==> config.mk <==
export PLATFORM = asap7
export DESIGN_NAME = bram_port_arbiter_flat
export DESIGN_NICKNAME = d
export VERILOG_FILES = /design/src/rtl/bram_port_arbiter_pkg.sv /design/src/rtl/bram_port_arbiter_if.sv /design/src/rtl/bram_port_arbiter_rr.sv /design/src/rtl/bram_port_arbiter.sv /design/src/flat_wrapper.sv
export SDC_FILE = /design/constraint.sdc
export NUM_CORES = 1
export LEC_CHECK = 0
export BUFFER_PORTS_ARGS = -buffer_cell BUFx2_ASAP7_75t_R
export CORE_MARGIN = 1
export CORE_UTILIZATION = 35
export CORNER = WC
export DETAILED_ROUTE_END_ITERATION = 8
export PLACE_DENSITY = 0.68
export RECOVER_POWER = 50
export SKIP_CTS_REPAIR_TIMING = 1
export SLEW_MARGIN = 10
export SYNTH_ARGS = -nofsm -noshare
export SYNTH_HDL_FRONTEND = slang
export SYNTH_SLANG_ARGS = --single-unit
==> constraint.sdc <==
# times in ps, capacitances in fF
create_clock -name clk -period 1215 [get_ports clk]
set_input_delay 182.25 -clock clk [delete_from_list [all_inputs] [get_ports clk]]
set_output_delay 182.25 -clock clk [all_outputs]
set_load 0.5 [all_outputs]
==> src/rtl/bram_port_arbiter_pkg.sv <==
// Shared types, defaults and width helpers for the BRAM port arbiter slice.
package bram_port_arbiter_pkg;

  localparam int DEF_NUM_REQ   = 4;
  localparam int DEF_DATA_W    = 8;
  localparam int DEF_ADDR_W    = 4;

  typedef enum logic {
    CMD_READ  = 1'b0,
    CMD_WRITE = 1'b1
  } cmd_e;

  // Bits needed to encode a requester index; never less than one.
  function automatic int id_width(input int n);
    for (int w = 1; w < 32; w++) begin
      if ((1 << w) >= n) return w;
    end
    return 32;
  endfunction

  function automatic int wrap_inc(input int i, input int n);
    return (i + 1 >= n) ? 0 : i + 1;
  endfunction

endpackage

==> src/rtl/bram_port_arbiter_if.sv <==
// Requester-side bus of the BRAM port arbiter: flattened commands in, grant and read return out.
interface bram_port_arbiter_if
  import bram_port_arbiter_pkg::*;
#(
  parameter int NUM_REQ        = DEF_NUM_REQ,
  parameter int RAM_DATA_WIDTH = DEF_DATA_W,
  parameter int RAM_ADDR_WIDTH = DEF_ADDR_W
);
  localparam int IW = id_width(NUM_REQ);

  // Handshake: requester i raises req[i] with wr/addr/wdata and holds them stable;
  // the command is taken in the cycle req[i] & gnt[i]. Dropping req before gnt cancels it.
  // Reads return rd_valid[i] (one-hot) with rd_data exactly two cycles after acceptance.
  logic [NUM_REQ-1:0]                req;
  logic [NUM_REQ-1:0]                wr;
  logic [NUM_REQ*RAM_ADDR_WIDTH-1:0] addr;
  logic [NUM_REQ*RAM_DATA_WIDTH-1:0] wdata;
  logic [NUM_REQ-1:0]                gnt;
  logic [NUM_REQ-1:0]                rd_valid;
  logic [RAM_DATA_WIDTH-1:0]         rd_data;
  logic [IW-1:0]                     dbg_ptr;

  modport master (
    output req, wr, addr, wdata,
    input  gnt, rd_valid, rd_data, dbg_ptr
  );

  modport slave (
    input  req, wr, addr, wdata,
    output gnt, rd_valid, rd_data, dbg_ptr
  );

endinterface

==> src/rtl/bram_port_arbiter_rr.sv <==
// Combinational round-robin arbiter: first asserted request at or after ptr, wrapping.
module rr_arbiter
  import bram_port_arbiter_pkg::*;
#(
  parameter int N  = 4,
  parameter int IW = id_width(N)
) (
  input  logic [N-1:0]  req,
  input  logic [IW-1:0] ptr,
  output logic [N-1:0]  gnt,
  output logic [IW-1:0] gnt_idx,
  output logic          gnt_any
);

  always_comb begin
    gnt     = '0;
    gnt_idx = '0;
    gnt_any = 1'b0;
    for (int k = 0; k < N; k++) begin
      if (!gnt_any && req[(int'(ptr) + k) % N]) begin
        gnt[(int'(ptr) + k) % N] = 1'b1;
        gnt_idx                  = IW'((int'(ptr) + k) % N);
        gnt_any                  = 1'b1;
      end
    end
  end

endmodule

==> src/rtl/bram_port_arbiter.sv <==
// Round-robin sharing of one BRAM port: combinational grant, registered issue (S1) and return (S2) stages.
module bram_port_arbiter
  import bram_port_arbiter_pkg::*;
#(
  parameter int NUM_REQ        = DEF_NUM_REQ,
  parameter int RAM_DATA_WIDTH = DEF_DATA_W,
  parameter int RAM_ADDR_WIDTH = DEF_ADDR_W
) (
  input  logic                      clk,
  input  logic                      rst,
  bram_port_arbiter_if.slave        bus,
  output logic                      ram_wr,
  output logic [RAM_ADDR_WIDTH-1:0] ram_addr,
  output logic [RAM_DATA_WIDTH-1:0] ram_data_in,
  input  logic [RAM_DATA_WIDTH-1:0] ram_data_out
);

  localparam int IW = id_width(NUM_REQ);

  logic [IW-1:0]      ptr;
  logic [IW-1:0]      arb_idx;
  logic [NUM_REQ-1:0] arb_req;
  logic [NUM_REQ-1:0] arb_gnt;
  logic               arb_any;
  cmd_e               acc_cmd;

  logic               s1_valid, s1_rd;
  logic [IW-1:0]      s1_id;
  logic               s2_valid, s2_rd;
  logic [IW-1:0]      s2_id;
  logic [NUM_REQ-1:0] rd_valid_c;

  // Masking requests during reset keeps gnt low without a separate output gate.
  assign arb_req = rst ? '0 : bus.req;

  rr_arbiter #(
    .N  (NUM_REQ),
    .IW (IW)
  ) u_rr (
    .req     (arb_req),
    .ptr     (ptr),
    .gnt     (arb_gnt),
    .gnt_idx (arb_idx),
    .gnt_any (arb_any)
  );

  assign bus.gnt     = arb_gnt;
  assign bus.dbg_ptr = ptr;
  assign acc_cmd     = cmd_e'(bus.wr[arb_idx]);

  always_ff @(posedge clk) begin
    if (rst)          ptr <= '0;
    else if (arb_any) ptr <= IW'(wrap_inc(int'(arb_idx), NUM_REQ));
  end

  // S1: drives the BRAM port. Without an accept, addr/data hold and ram_wr drops,
  // so the BRAM performs a harmless read that S2 discards.
  always_ff @(posedge clk) begin
    if (rst) begin
      ram_wr      <= 1'b0;
      ram_addr    <= '0;
      ram_data_in <= '0;
      s1_valid    <= 1'b0;
      s1_rd       <= 1'b0;
      s1_id       <= '0;
    end else if (arb_any) begin
      ram_wr      <= (acc_cmd == CMD_WRITE);
      ram_addr    <= bus.addr[int'(arb_idx)*RAM_ADDR_WIDTH +: RAM_ADDR_WIDTH];
      ram_data_in <= bus.wdata[int'(arb_idx)*RAM_DATA_WIDTH +: RAM_DATA_WIDTH];
      s1_valid    <= 1'b1;
      s1_rd       <= (acc_cmd == CMD_READ);
      s1_id       <= arb_idx;
    end else begin
      ram_wr      <= 1'b0;
      s1_valid    <= 1'b0;
    end
  end

  // S2 lines up with the BRAM's registered read data.
  always_ff @(posedge clk) begin
    if (rst) begin
      s2_valid <= 1'b0;
      s2_rd    <= 1'b0;
      s2_id    <= '0;
    end else begin
      s2_valid <= s1_valid;
      s2_rd    <= s1_rd;
      s2_id    <= s1_id;
    end
  end

  always_comb begin
    rd_valid_c = '0;
    for (int i = 0; i < NUM_REQ; i++) begin
      rd_valid_c[i] = s2_valid && s2_rd && (s2_id == IW'(i));
    end
  end

  assign bus.rd_valid = rd_valid_c;
  assign bus.rd_data  = ram_data_out;

endmodule

==> src/flat_wrapper.sv <==
// flat-port wrapper written by rule: the top's interface ports become plain ports
module bram_port_arbiter_flat import bram_port_arbiter_pkg::*;
#(
  parameter int NUM_REQ        = DEF_NUM_REQ,
  parameter int RAM_DATA_WIDTH = DEF_DATA_W,
  parameter int RAM_ADDR_WIDTH = DEF_ADDR_W
)
  (clk, rst, ram_wr, ram_addr, ram_data_in, ram_data_out, bus_req, bus_wr, bus_addr, bus_wdata, bus_gnt, bus_rd_valid, bus_rd_data, bus_dbg_ptr);
  bram_port_arbiter_if #(.NUM_REQ(NUM_REQ), .RAM_DATA_WIDTH(RAM_DATA_WIDTH), .RAM_ADDR_WIDTH(RAM_ADDR_WIDTH)) bus_i ();
  input  logic clk;
  input  logic rst;
  output logic ram_wr;
  output logic [RAM_ADDR_WIDTH-1:0] ram_addr;
  output logic [RAM_DATA_WIDTH-1:0] ram_data_in;
  input  logic [RAM_DATA_WIDTH-1:0] ram_data_out;
  input wire logic [$bits(bus_i.req)-1:0] bus_req;
  input wire logic [$bits(bus_i.wr)-1:0] bus_wr;
  input wire logic [$bits(bus_i.addr)-1:0] bus_addr;
  input wire logic [$bits(bus_i.wdata)-1:0] bus_wdata;
  output wire logic [$bits(bus_i.gnt)-1:0] bus_gnt;
  output wire logic [$bits(bus_i.rd_valid)-1:0] bus_rd_valid;
  output wire logic [$bits(bus_i.rd_data)-1:0] bus_rd_data;
  output wire logic [$bits(bus_i.dbg_ptr)-1:0] bus_dbg_ptr;
  assign bus_i.req = bus_req;
  assign bus_i.wr = bus_wr;
  assign bus_i.addr = bus_addr;
  assign bus_i.wdata = bus_wdata;
  assign bus_gnt = bus_i.gnt;
  assign bus_rd_valid = bus_i.rd_valid;
  assign bus_rd_data = bus_i.rd_data;
  assign bus_dbg_ptr = bus_i.dbg_ptr;
  bram_port_arbiter #(.NUM_REQ(NUM_REQ), .RAM_DATA_WIDTH(RAM_DATA_WIDTH), .RAM_ADDR_WIDTH(RAM_ADDR_WIDTH)) u_core (.clk(clk), .rst(rst), .bus(bus_i), .ram_wr(ram_wr), .ram_addr(ram_addr), .ram_data_in(ram_data_in), .ram_data_out(ram_data_out));
endmodule
-- Word level (Yosys, flattened, before mapping)
Index checks and enable logic that the tools add are counted.
- shifts and indexed selects: 2
- add/sub/neg operators: 4
- $lt $le $gt $ge: 10
- bitwise logic cells: 8
- equality and inequality tests: 3
- reductions and logical operators: 20
- multiplexer cells: 36
- operators by type and width (operator ; count):
    variable part select 32 x 6 -> 8 bit ; 1
    two-way mux 4 bit ; 5
    two-way mux 1 bit ; 17
    variable part select 16 x 5 -> 4 bit ; 1
    logical AND 1 bit ; 12
    < comparator 3 x 4 -> 1 bit (second input constant) ; 3
    OR 4 bit ; 3
    binary-select mux 1 bit (select 2 bit) ; 5
    two-way mux 2 bit ; 5
    greater-or-equal comparator 3 x 1 -> 1 bit (second input constant) ; 3
    demux 1 bit (select 2 bit) ; 4
    OR reduction 2 bit ; 4
    < comparator 2 x 3 -> 1 bit (second input constant) ; 2
    adder 2 bit (second input constant) ; 2
    == test 2 bit (second input constant) ; 2
    adder 2 x 1 -> 3 bit (second input constant) ; 1
    bitwise AND 1 bit (first input constant) ; 3
    greater-or-equal comparator 3 bit (second input constant) ; 1
    zero test 1 bit ; 3
    adder 2 x 1 -> 2 bit (second input constant) ; 1
    == test 2 x 1 -> 1 bit (second input constant) ; 1
    greater-or-equal comparator 2 x 1 -> 1 bit (second input constant) ; 1
    zero test 2 bit ; 1
    NOT 1 bit ; 2
- output and inout bits: 31
- bits of input ports: 66
- register bits after elaboration: 23

-- Logic depth before layout (Yosys ltp)
Gate-level depths: netlist of the first run.
- word-level depth: 17
- depth in mapped cells: 11
- gate-level depth less buffers: 8

-- Hierarchy
Synthesis of the first run repeated with hierarchy kept, for this count alone.
- cell total of the unflattened synthesis: 212
- area total of the unflattened synthesis: 25.150 sq um
- by module, submodules not included (module ; times used ; area each (sq um) ; cells an instance ; seq. area each (sq um)):
    bram_port_arbiter ; 1 ; 21.199 ; 176 ; 6.707
    rr_arbiter ; 1 ; 3.951 ; 36 ; 0.000

-- Least setup slack after synthesis of the first run
No wires, ideal clock.
- path kind: input port to output port
- start point: in bus_req[0]
- end point: out bus_gnt[1]
- data required time: 1032.8 ps
- stages: 9
- arrival: 509.9 ps
- slack: 522.9 ps
- cells stage by stage: BUFx3 > INVx1 > OA211x2 > OR3x1 > AO211x2 > OA21x2 > BUFx12f > BUFx4f > AND2x2
- cells in the longest elaborated chain, start to end: 13
- elaborated cells on any way between the ends: 28
- ends and longest elaborated chain (element ; line ; RTL):
    start: declaration ; flat_wrapper.sv:16 ; input wire logic [$bits(bus_i.req)-1:0] bus_req;
    two-way mux 4 bit (*) ; bram_port_arbiter.sv:34 ; assign arb_req = rst ? '0 : bus.req;
    binary-select mux 1 bit (select 2 bit) ; bram_port_arbiter_rr.sv:20 ; if (!gnt_any && req[(int'(ptr) + k) % N]) begin
    two-way mux 1 bit (implied by the code) ; bram_port_arbiter_rr.sv:20 ;
    two-way mux 1 bit ; bram_port_arbiter_rr.sv:20 ;
    zero test 1 bit ; bram_port_arbiter_rr.sv:20 ;
    logical AND 1 bit ; bram_port_arbiter_rr.sv:20 ;
    two-way mux 1 bit ; bram_port_arbiter_rr.sv:20 ;
    zero test 1 bit ; bram_port_arbiter_rr.sv:20 ;
    logical AND 1 bit ; bram_port_arbiter_rr.sv:20 ;
    two-way mux 1 bit ; bram_port_arbiter_rr.sv:20 ;
    zero test 1 bit ; bram_port_arbiter_rr.sv:20 ;
    logical AND 1 bit ; bram_port_arbiter_rr.sv:20 ;
    two-way mux 4 bit (*) ; bram_port_arbiter_rr.sv:20 ;
    end: declaration ; flat_wrapper.sv:20 ; output wire logic [$bits(bus_i.gnt)-1:0] bus_gnt;
Every way passes the cells marked *; elsewhere a longest branch is shown, timed or not. The select of a mux whose other input is x is not followed.

-- Worst setup path in the final report of the first run
- start point: reg u_core.ptr[0], in the netlist u_core.bus.dbg_ptr[0]
- end point: out bus_gnt[2]
- cells in the longest elaborated chain, start to end: 13
- elaborated cells on any way between the ends: 56
- ends and longest elaborated chain (element ; line ; RTL):
    start: declaration ; bram_port_arbiter.sv:20 ; logic [IW-1:0] ptr;
    start signal: assignment ; bram_port_arbiter.sv:53 ; else if (arb_any) ptr <= IW'(wrap_inc(int'(arb_idx), NUM_REQ));
    adder 2 x 1 -> 2 bit ; bram_port_arbiter_rr.sv:20, bram_port_arbiter_rr.sv:21 ;
    OR reduction 2 bit (no source line) ; n/a ;
    bitwise AND 1 bit (no source line) ; n/a ;
    < comparator 3 x 4 -> 1 bit (implied by the code) or greater-or-equal comparator 3 x 1 -> 1 bit (tied branches) ; bram_port_arbiter_rr.sv:21 ; gnt[(int'(ptr) + k) % N] = 1'b1;
    logical AND 1 bit (implied by the code) ; bram_port_arbiter_rr.sv:21 ;
    two-way mux 1 bit (implied by the code) ; bram_port_arbiter_rr.sv:21 ;
    demux 1 bit (select 2 bit) ; bram_port_arbiter_rr.sv:21 ;
    OR 4 bit (no source line) ; n/a ;
    two-way mux 4 bit ; bram_port_arbiter_rr.sv:20 ;
    OR 4 bit (no source line) ; n/a ;
    two-way mux 4 bit ; bram_port_arbiter_rr.sv:20 ;
    OR 4 bit (no source line) ; n/a ;
    two-way mux 4 bit (*) ; bram_port_arbiter_rr.sv:20 ;
Marks and branches as above.

==> impl_metrics.toml, run 1 <==
[setup_path]
cp_cell_sequence = "INVx1 -> OA211x2 -> OR3x1 -> AO211x2 -> OAI21x1 -> BUFx2 -> AND2x2 -> BUFx2"
crit_type = "flip-flop to output pin"
worstSetupEndpointType = "output pin"
path_max_fanout = 28
max_stage_delay_ps = 151
start_kind = "flip-flop"
critPathSlowestCell = "DFFHQNx1"
ff2ff_path_depth = 8
crit_top_cell = "BUFx2"
cp.arrival_ps = 703
cp_data_required_time_ps = 1033

[power_and_ir_drop]
p_leak_nw = 373.7
p_sw_uw = 28.08
pwr-share-comb = 0.504
p_int_uw = 59.25
clkPwrFrac = 0.161
netSwitchingFraction = 0.3201
ir_drop_v = 0.0007035
p_per_area_nw_per_um2 = 2820
p_seq_frac = 0.335

[status]
status = "finished, final reports clean"

[clocking]
cts_buffers = 3
cts_root_buf = "BUFx2"
cts.path.max_buffers = 2
clk_pin_slew_worst_paths_ps = 65
tritoncts = "built"
clk_latency_ps = 74
cts.sink_count = 23
h-tree-depth = 1

[final_layout]
drive_above_1_share = 0.4930
syn_to_final_growth_pct = 20.37
n_antenna_cell = 0
final_nets = 353

[sta]
grt_setup_unrepaired = "no"
drv_slew = 0
max_slew_margin = 0.4852
finalWorstSetupSlack_ps = 329.8
worstMarginPinSlew_ps = 164.7
min_period_ps = 885.2
setup_tns_ps = 0
fin_crit_sh = 0.7285
max_freq_mhz = 1130
fin_skew_ps = 6.674
whs_ps = 65.51
final-hold-violation-count = 0
setup-violations-final = 0

[synthesis]
synth.distinct_cells = 28
synthArstFlopShare = 0
ys_ff_latch = 23
yosysWarnings = 1
synth.cell_area_um2 = 25.84
avgSynthCellArea_um2 = 0.1118
synthFlopType = "DFFHQNx1"
postSynthCellCount = 231
syn-num-nets = 297
ys_seq_area_frac = 0.2596

[detailed_routing]
dr.first_iter.drc_count = 34
dr.pass1.iters = 3
via_per_inst = 5.922
routedWlPerCell_um = 1.560
wl_um = 543
drc = 0
ant_nets = 0
detailroute.via_count = 2061

[global_routing]
grt.overflow.total = 0
grt_max_degree = 30
gr-usage-all-layers = 0.05989
grt_pass1_wl_um = 880
grt_pass1_vias = 2092

[die]
num_rows = 31
die_y_um = 10.59
core_region_area_um2 = 71.41
ios = 97
start_util = 0.3618
die-area_um2 = 112.2
fp.dieW_um = 10.59

[place]
post-place-ws_ps = 378.9
gp_congestion = 0.5560
dp_hpwl_um = 441.9
io_buffers = 80

[min_path]
whs_path_depth = 1
hp-class = "flip-flop to flip-flop"

[run]
max_cap_violations = 0
-- power groups by stage --
stage / clock, mW / sequential (mW) / combinational (mW)
final: 0.0142 / 0.0294 / 0.0442
after detailed placement: 0 / 0.0302 / 0.0446
after global routing: 0.0150 / 0.0297 / 0.0468
after floorplan: 0 / 0.0290 / 0.0431
after CTS: 0.0144 / 0.0294 / 0.0447
after global placement: 0 / 0.0302 / 0.0444
-- synthesized netlist by cell type, types with 2 or more instances --
master	n	area [um2]
AOI21x1	3	0.3499
AND2x2	33	2.887
AND2x4	6	0.8748
AO21x1	32	2.799
OR4x1	6	0.6124
BUFx6f	8	1.166
OAI21x1	2	0.2333
NOR2x1	8	0.6998
BUFx4f	2	0.2333
AND3x1	17	1.487
BUFx3	4	0.3499
AO221x1	2	0.2916
INVx1	26	1.137
OA211x2	10	1.166
NAND2x1	5	0.4374
OA21x2	3	0.3062
DFFHQNx1	23	6.707
OR3x1	17	1.487
BUFx2	15	1.094
-- area by class of cell --
cell class,instances,area [um2]
fillers,388,40.31
repair buffers,81,5.905
inverters,26,1.137
well taps,62,1.808
flip-flops and latches,23,6.707
clock buffers,4,0.6561
multi-input cells,152,14.89
-- cells by family (layout without fill, tap and decap cells) --
family / count (synthesis) / count (layout) / share of synthesized area
AO/OA/AOI/OAI: 57 / 57 / 0.2319
AND/OR/NAND/NOR: 94 / 94 / 0.3375
buffers and inverters: 56 / 111 / 0.1642
flip-flops: 23 / 23 / 0.2596
XOR/XNOR: 1 / 1 / 0.006772
-- path summary, 6_finish.rpt --
kind / from / end / slack, ps
setup reg to reg: u_core.bus.dbg_ptr[0] / u_core.s1_rd / 531
hold reg to reg: u_core.s1_valid / u_core.s2_valid / 66
hold / removal: u_core.s1_valid / u_core.s2_valid / 66
setup / recovery: u_core.bus.dbg_ptr[0] / bus_gnt[2] / 330
-- through the flow --
step / utilization / power [mW] / cell area, um2 / instances
2_1_floorplan: - / 0.07201 / 25.84 / 231
3_3_place_gp: 0.4263 / 0.07452 / 30.44 / 344
3_5_place_dp: 0.4263 / 0.07473 / 30.44 / 344
4_1_cts: 0.4355 / 0.08842 / 31.10 / 348
5_1_grt: 0.4355 / 0.09143 / 31.10 / 348
6_report: 0.4355 / 0.08770 / 31.10 / 348
-- layer usage --
| metal | GRT usage | vias up | routed length [um] | share of wire |
|---|---|---|---|---|
| M5 | 0.02605 | 2 | 38 | 0.070 |
| M7 | 0 | - | 0 | 0 |
| M3 | 0.1082 | 125 | 228 | 0.42 |
| M6 | 0.0005858 | 0 | 0 | 0 |
| M1 | - | 867 | - | - |
| M2 | 0.1198 | 1018 | 204 | 0.38 |
| M4 | 0.04100 | 49 | 71 | 0.13 |
-- layout by cell type (no fill, tap or decap), types with 3 or more instances in the layout --
master	synthesis	layout
BUFx2	15	84
AND2x2	33	33
AO21x1	32	32
INVx1	26	26
DFFHQNx1	23	23
OR3x1	17	17
AND3x1	17	17
OA211x2	10	10
NOR2x1	8	8
OR4x1	6	6
AND2x4	6	6
NAND2x1	5	5
AOI21x1	3	3
OA21x2	3	3
-- critical path: cells and delay by family, from the launching register on --
family          cells  cell delay (ps)
buf+inv             3              208
compound gates      3              149
flops               1              151
simple gates        2              117
-- sequential cells by signal, summed over array words and instances, names as in the netlist --
name,count
u_core.s1_id,2
u_core.s1_rd,1
u_core.s2_id,2
u_core.s2_rd,1
u_core.s1_valid,1
u_core.ram_addr,4
u_core.ram_wr,1
u_core.ram_data_in,8
u_core.bus.dbg_ptr,2
u_core.s2_valid,1
(Power assumes the default switching activity.)
==> run 2, diff against run 1 <==
Settings changed: PLACE_DENSITY 0.68 to 0.71.
Clock period 1215 ps to 790 ps, I/O delays scaled along.
==> impl_metrics.toml, run 2 (synthesized netlist as in run 1, its figures left out) <==
[status]
status = "finished, final reports clean"

[die]
fp.dieW_um = 10.59
start_util = 0.3618
ios = 97
num_rows = 31
core_region_area_um2 = 71.41
die_y_um = 10.59
die-area_um2 = 112.2

[sta]
max_freq_mhz = 1421
worstMarginPinSlew_ps = 231.0
fin_skew_ps = 4.885
grt_setup_unrepaired = "no"
max_slew_margin = 0.2780
final-hold-violation-count = 0
min_period_ps = 703.7
fin_crit_sh = 0.8908
setup_tns_ps = 0
drv_slew = 0
setup-violations-final = 0

[clocking]
clk_latency_ps = 72
cts.path.max_buffers = 2
cts_root_buf = "BUFx2"
clk_pin_slew_worst_paths_ps = 66
cts.sink_count = 23
h-tree-depth = 1
cts_buffers = 3
tritoncts = "built"

[detailed_routing]
drc = 0
detailroute.via_count = 2076
dr.pass1.iters = 3
via_per_inst = 5.915
ant_nets = 0
wl_um = 553
dr.first_iter.drc_count = 37
routedWlPerCell_um = 1.575

[min_path]
min_to = "u_core.s2_rd"
min_from = "u_core.s1_rd"
hp-class = "flip-flop to flip-flop"
whs_path_depth = 1

[place]
dp_hpwl_um = 454
io_buffers = 80
dp.cells = 347
gp_congestion = 0.5902

[power_and_ir_drop]
ir_drop_v = 0.001130
p_per_area_nw_per_um2 = 4321
p_leak_nw = 376.9

[final_layout]
stdcell_count = 351
syn_to_final_growth_pct = 21.22
n_antenna_cell = 0
top_register = "u_core.ram_data_in"
reg_top3 = "u_core.ram_data_in: 8 flops, u_core.ram_addr: 4 flops"
most-common-layout-cells = "87 x BUFx2, 33 x AND2x2, 32 x AO21x1"
largest_register_ffs = 8
layout_commonest_cell = "BUFx2"
drive_above_1_share = 0.4983
final_nets = 356

[setup_path]
critPathSlowestCell = "DFFHQNx1"
crit_type = "flip-flop to output pin"
start_kind = "flip-flop"
path_max_fanout = 23
ff2ff_path_depth = 9
cp_data_required_time_ps = 672
cp.arrival_ps = 585
cp_cell_sequence = "NAND2x1 -> OA211x2 -> OR3x1 -> OAI21x1 -> OAI21x1 -> AND2x2 -> BUFx2"
r2r_start = "u_core.bus.dbg_ptr[1]"
crit_top_cell = "OAI21x1"
max_stage_delay_ps = 147
regToRegEndpoint = "u_core.ram_addr[3]"
regToRegSetupSlack_ps = 182
worstSetupEndpointType = "output pin"

[global_routing]
grt_pass1_vias = 2165
gr-usage-all-layers = 0.06192
grt_pass1_wl_um = 911
grt.overflow.total = 0
grt_max_degree = 24

[run]
max_cap_violations = 0
-- run 2: cell count changes in the layout (fill, tap and decap cells not counted) --
| cell | delta |
|---|---|
| BUFx2 | +3 |
-- run 2: worst max-delay path by stage --
stage                                from    endpoint  cells after the start
global route        u_core.bus.dbg_ptr[0]  bus_gnt[2]                      8
floorplan                      bus_req[0]  bus_gnt[1]                      9
CTS                 u_core.bus.dbg_ptr[0]  bus_gnt[2]                      8
finish              u_core.bus.dbg_ptr[1]  bus_gnt[2]                      7
detailed placement                    rst  bus_gnt[2]                      8
global placement                      rst  bus_gnt[2]                      8
-- run 2: final cells by class --
cell class                      instances  area, um2
Inverter                               26      1.137
Timing Repair Buffer                   84      6.124
Tap cell                               62      1.808
Fill cell                             415      40.10
Clock buffer                            4     0.6561
Multi-Input combinational cell        152      14.89
Sequential cell                        23      6.707
-- run 2: layer usage --
layer	vias up	global-route usage	wire length [um]
M7	-	0	0
M6	0	0.0005858	0
M5	2	0.03247	40
M4	56	0.02903	59
M3	119	0.1214	255
M2	1026	0.1200	198
M1	873	-	-
-- run 2: power breakdown --
group	total, mW	internal, mW	switching [mW]
clock	0.0216	0.0130	0.00859
sequential	0.0444	0.0405	0.00391
combinational	0.0693	0.0381	0.0309
total	0.135	0.0915	0.0434
-- run 2: metrics by stage --
stage | setup WS [ps] | hold slack (ps) | power, mW | util | instance area (um2)
floorplan | 225.4 | 71.70 | 0.1106 | - | 25.84
global placement | 142.2 | 74.83 | 0.1148 | 0.4294 | 30.66
detailed placement | 134.2 | 73.44 | 0.1153 | 0.4294 | 30.66
CTS | 86.43 | 67.47 | 0.1362 | 0.4385 | 31.32
global route | 64.38 | 70.60 | 0.1408 | 0.4385 | 31.32
finish | 86.29 | 68.27 | 0.1353 | 0.4385 | 31.32
-- run 2: worst max-delay path, delay by kind of cell (launching register included) --
| family | cells | cell delay, ps |
|---|---|---|
| AND/OR/NAND/NOR | 3 | 161 |
| AO/OA/AOI/OAI | 3 | 171 |
| buffers and inverters | 1 | 32 |
| flip-flops | 1 | 147 |
==> run 3, diff against run 2 <==
Settings changed: CORE_UTILIZATION 35 to 40, PLACE_DENSITY 0.71 to 0.78.
==> impl_metrics.toml, run 3 (synthesized netlist as in run 1, its figures left out) <==
[status]
status = "finished, final reports clean"

[final_layout]
finalCoreUtilization = 0.4974
syn_to_final_growth_pct = 20.48
n_antenna_cell = 0
layout_commonest_cell = "BUFx2"
drive_above_1_share = 0.4965
fillCellCount = 348
final_nets = 355
most-common-layout-cells = "86 x BUFx2, 33 x AND2x2, 32 x AO21x1"
reg_top3 = "u_core.ram_data_in: 8 flops, u_core.ram_addr: 4 flops"
top_register = "u_core.ram_data_in"
largest_register_ffs = 8

[detailed_routing]
drt-m2-wl_um = 186
drc = 0
ant_nets = 0
dr.pass1.iters = 2
m4_length_um = 86
routedWlPerCell_um = 1.558
detailroute.via_count = 2089
m3_length_um = 233
via_per_inst = 6.038
dr.first_iter.drc_count = 55
wl_um = 539

[die]
num_rows = 29
ios = 97
core_region_area_um2 = 62.58
fp.dieW_um = 10.04
die_y_um = 10.04
start_util = 0.4129
die-area_um2 = 100.7

[sta]
worstMarginPinSlew_ps = 158.5
final-hold-violation-count = 0
min_period_ps = 687.6
fin_skew_ps = 4.956
max_slew_margin = 0.5046
setup_tns_ps = 0
grt_setup_unrepaired = "no"
setup-violations-final = 0
fin_crit_sh = 0.8704
drv_slew = 0
max_freq_mhz = 1454

[place]
gp_congestion = 0.5402
io_buffers = 80
dp_hpwl_um = 443.1

[setup_path]
r2r_start = "u_core.bus.dbg_ptr[0]"
crit_type = "flip-flop to output pin"
cp_data_required_time_ps = 672
startpoint = "u_core.bus.dbg_ptr[0]"
path_max_fanout = 21
ff2ff_path_depth = 10
cp.arrival_ps = 569
start_kind = "flip-flop"
worstSetupEndpointType = "output pin"

[min_path]
hp-class = "flip-flop to flip-flop"
min_from = "u_core.s1_valid"
whs_path_depth = 1

[clocking]
cts.path.max_buffers = 2
clk_latency_ps = 72
h-tree-depth = 1
cts_buffers = 3
cts.sink_count = 23
clk_pin_slew_worst_paths_ps = 66
cts_root_buf = "BUFx2"
tritoncts = "built"

[global_routing]
grt_pass1_vias = 2103
grt_max_degree = 22
grt_pass1_wl_um = 877
grt.overflow.total = 0
gr-usage-all-layers = 0.06719

[run]
max_cap_violations = 0

[power_and_ir_drop]
ir_drop_v = 0.001050
p_leak_nw = 376.0
p_per_area_nw_per_um2 = 4330
==> run 3: cell types whose count changed in the layout (fill, tap and decap cells not counted), sizes merged <==
| cell | previous run | this run |
|---|---|---|
| BUF | 88 | 87 |
==> run 3: path summary, 6_finish.rpt <==
path	slack [ps]	end
max reg2reg	189	u_core.ram_data_in[4]
min	72	u_core.s2_valid
min reg2reg	72	u_core.s2_valid
max	102	bus_gnt[1]
==> run 3: area by class of cell <==
cell class | count | area (um2) | area share
Clock buffer | 4 | 0.6561 | 0.02108
Inverter | 26 | 1.137 | 0.03653
Multi-Input combinational cell | 152 | 14.89 | 0.4782
Sequential cell | 23 | 6.707 | 0.2155
Tap cell | 58 | 1.691 | 0.05433
Timing Repair Buffer | 83 | 6.051 | 0.1944
==> run 3: worst max-delay path, cell delays in order (launching register included) <==
cell and delay [ps]:
DFFHQNx1 92, BUFx2 57, AND2x2 47, AO21x1 34, OR4x1 61, AOI21x1 32, OA21x2 91, AND2x2 52
BUFx2 29
==> run 3: where the power goes <==
group          internal (mW)  leakage [nW]  switching (mW)
clock                 0.0130          12.7         0.00859
combinational         0.0379           295          0.0305
sequential            0.0405          67.7         0.00392
==> run 3: per-stage QoR <==
stage	hold slack (ps)	area, um2	power (mW)	setup WS [ps]	cells
2_1_floorplan	71.70	25.84	0.1106	225.4	231
3_3_place_gp	72.22	30.47	0.1141	111.9	342
3_5_place_dp	74.49	30.47	0.1147	104.1	342
4_1_cts	72.95	31.13	0.1355	99.05	346
5_1_grt	72.74	31.13	0.1400	78.60	346
6_report	71.68	31.13	0.1348	102.4	346
==> run 3: layer usage <==
| layer | up-vias | GRT usage |
|---|---|---|
| M1 | 872 | - |
| M2 | 997 | 0.1318 |
| M3 | 166 | 0.1241 |
| M4 | 52 | 0.04735 |
| M5 | 2 | 0.02723 |
| M6 | 0 | 0.0006545 |
| M7 | - | 0 |
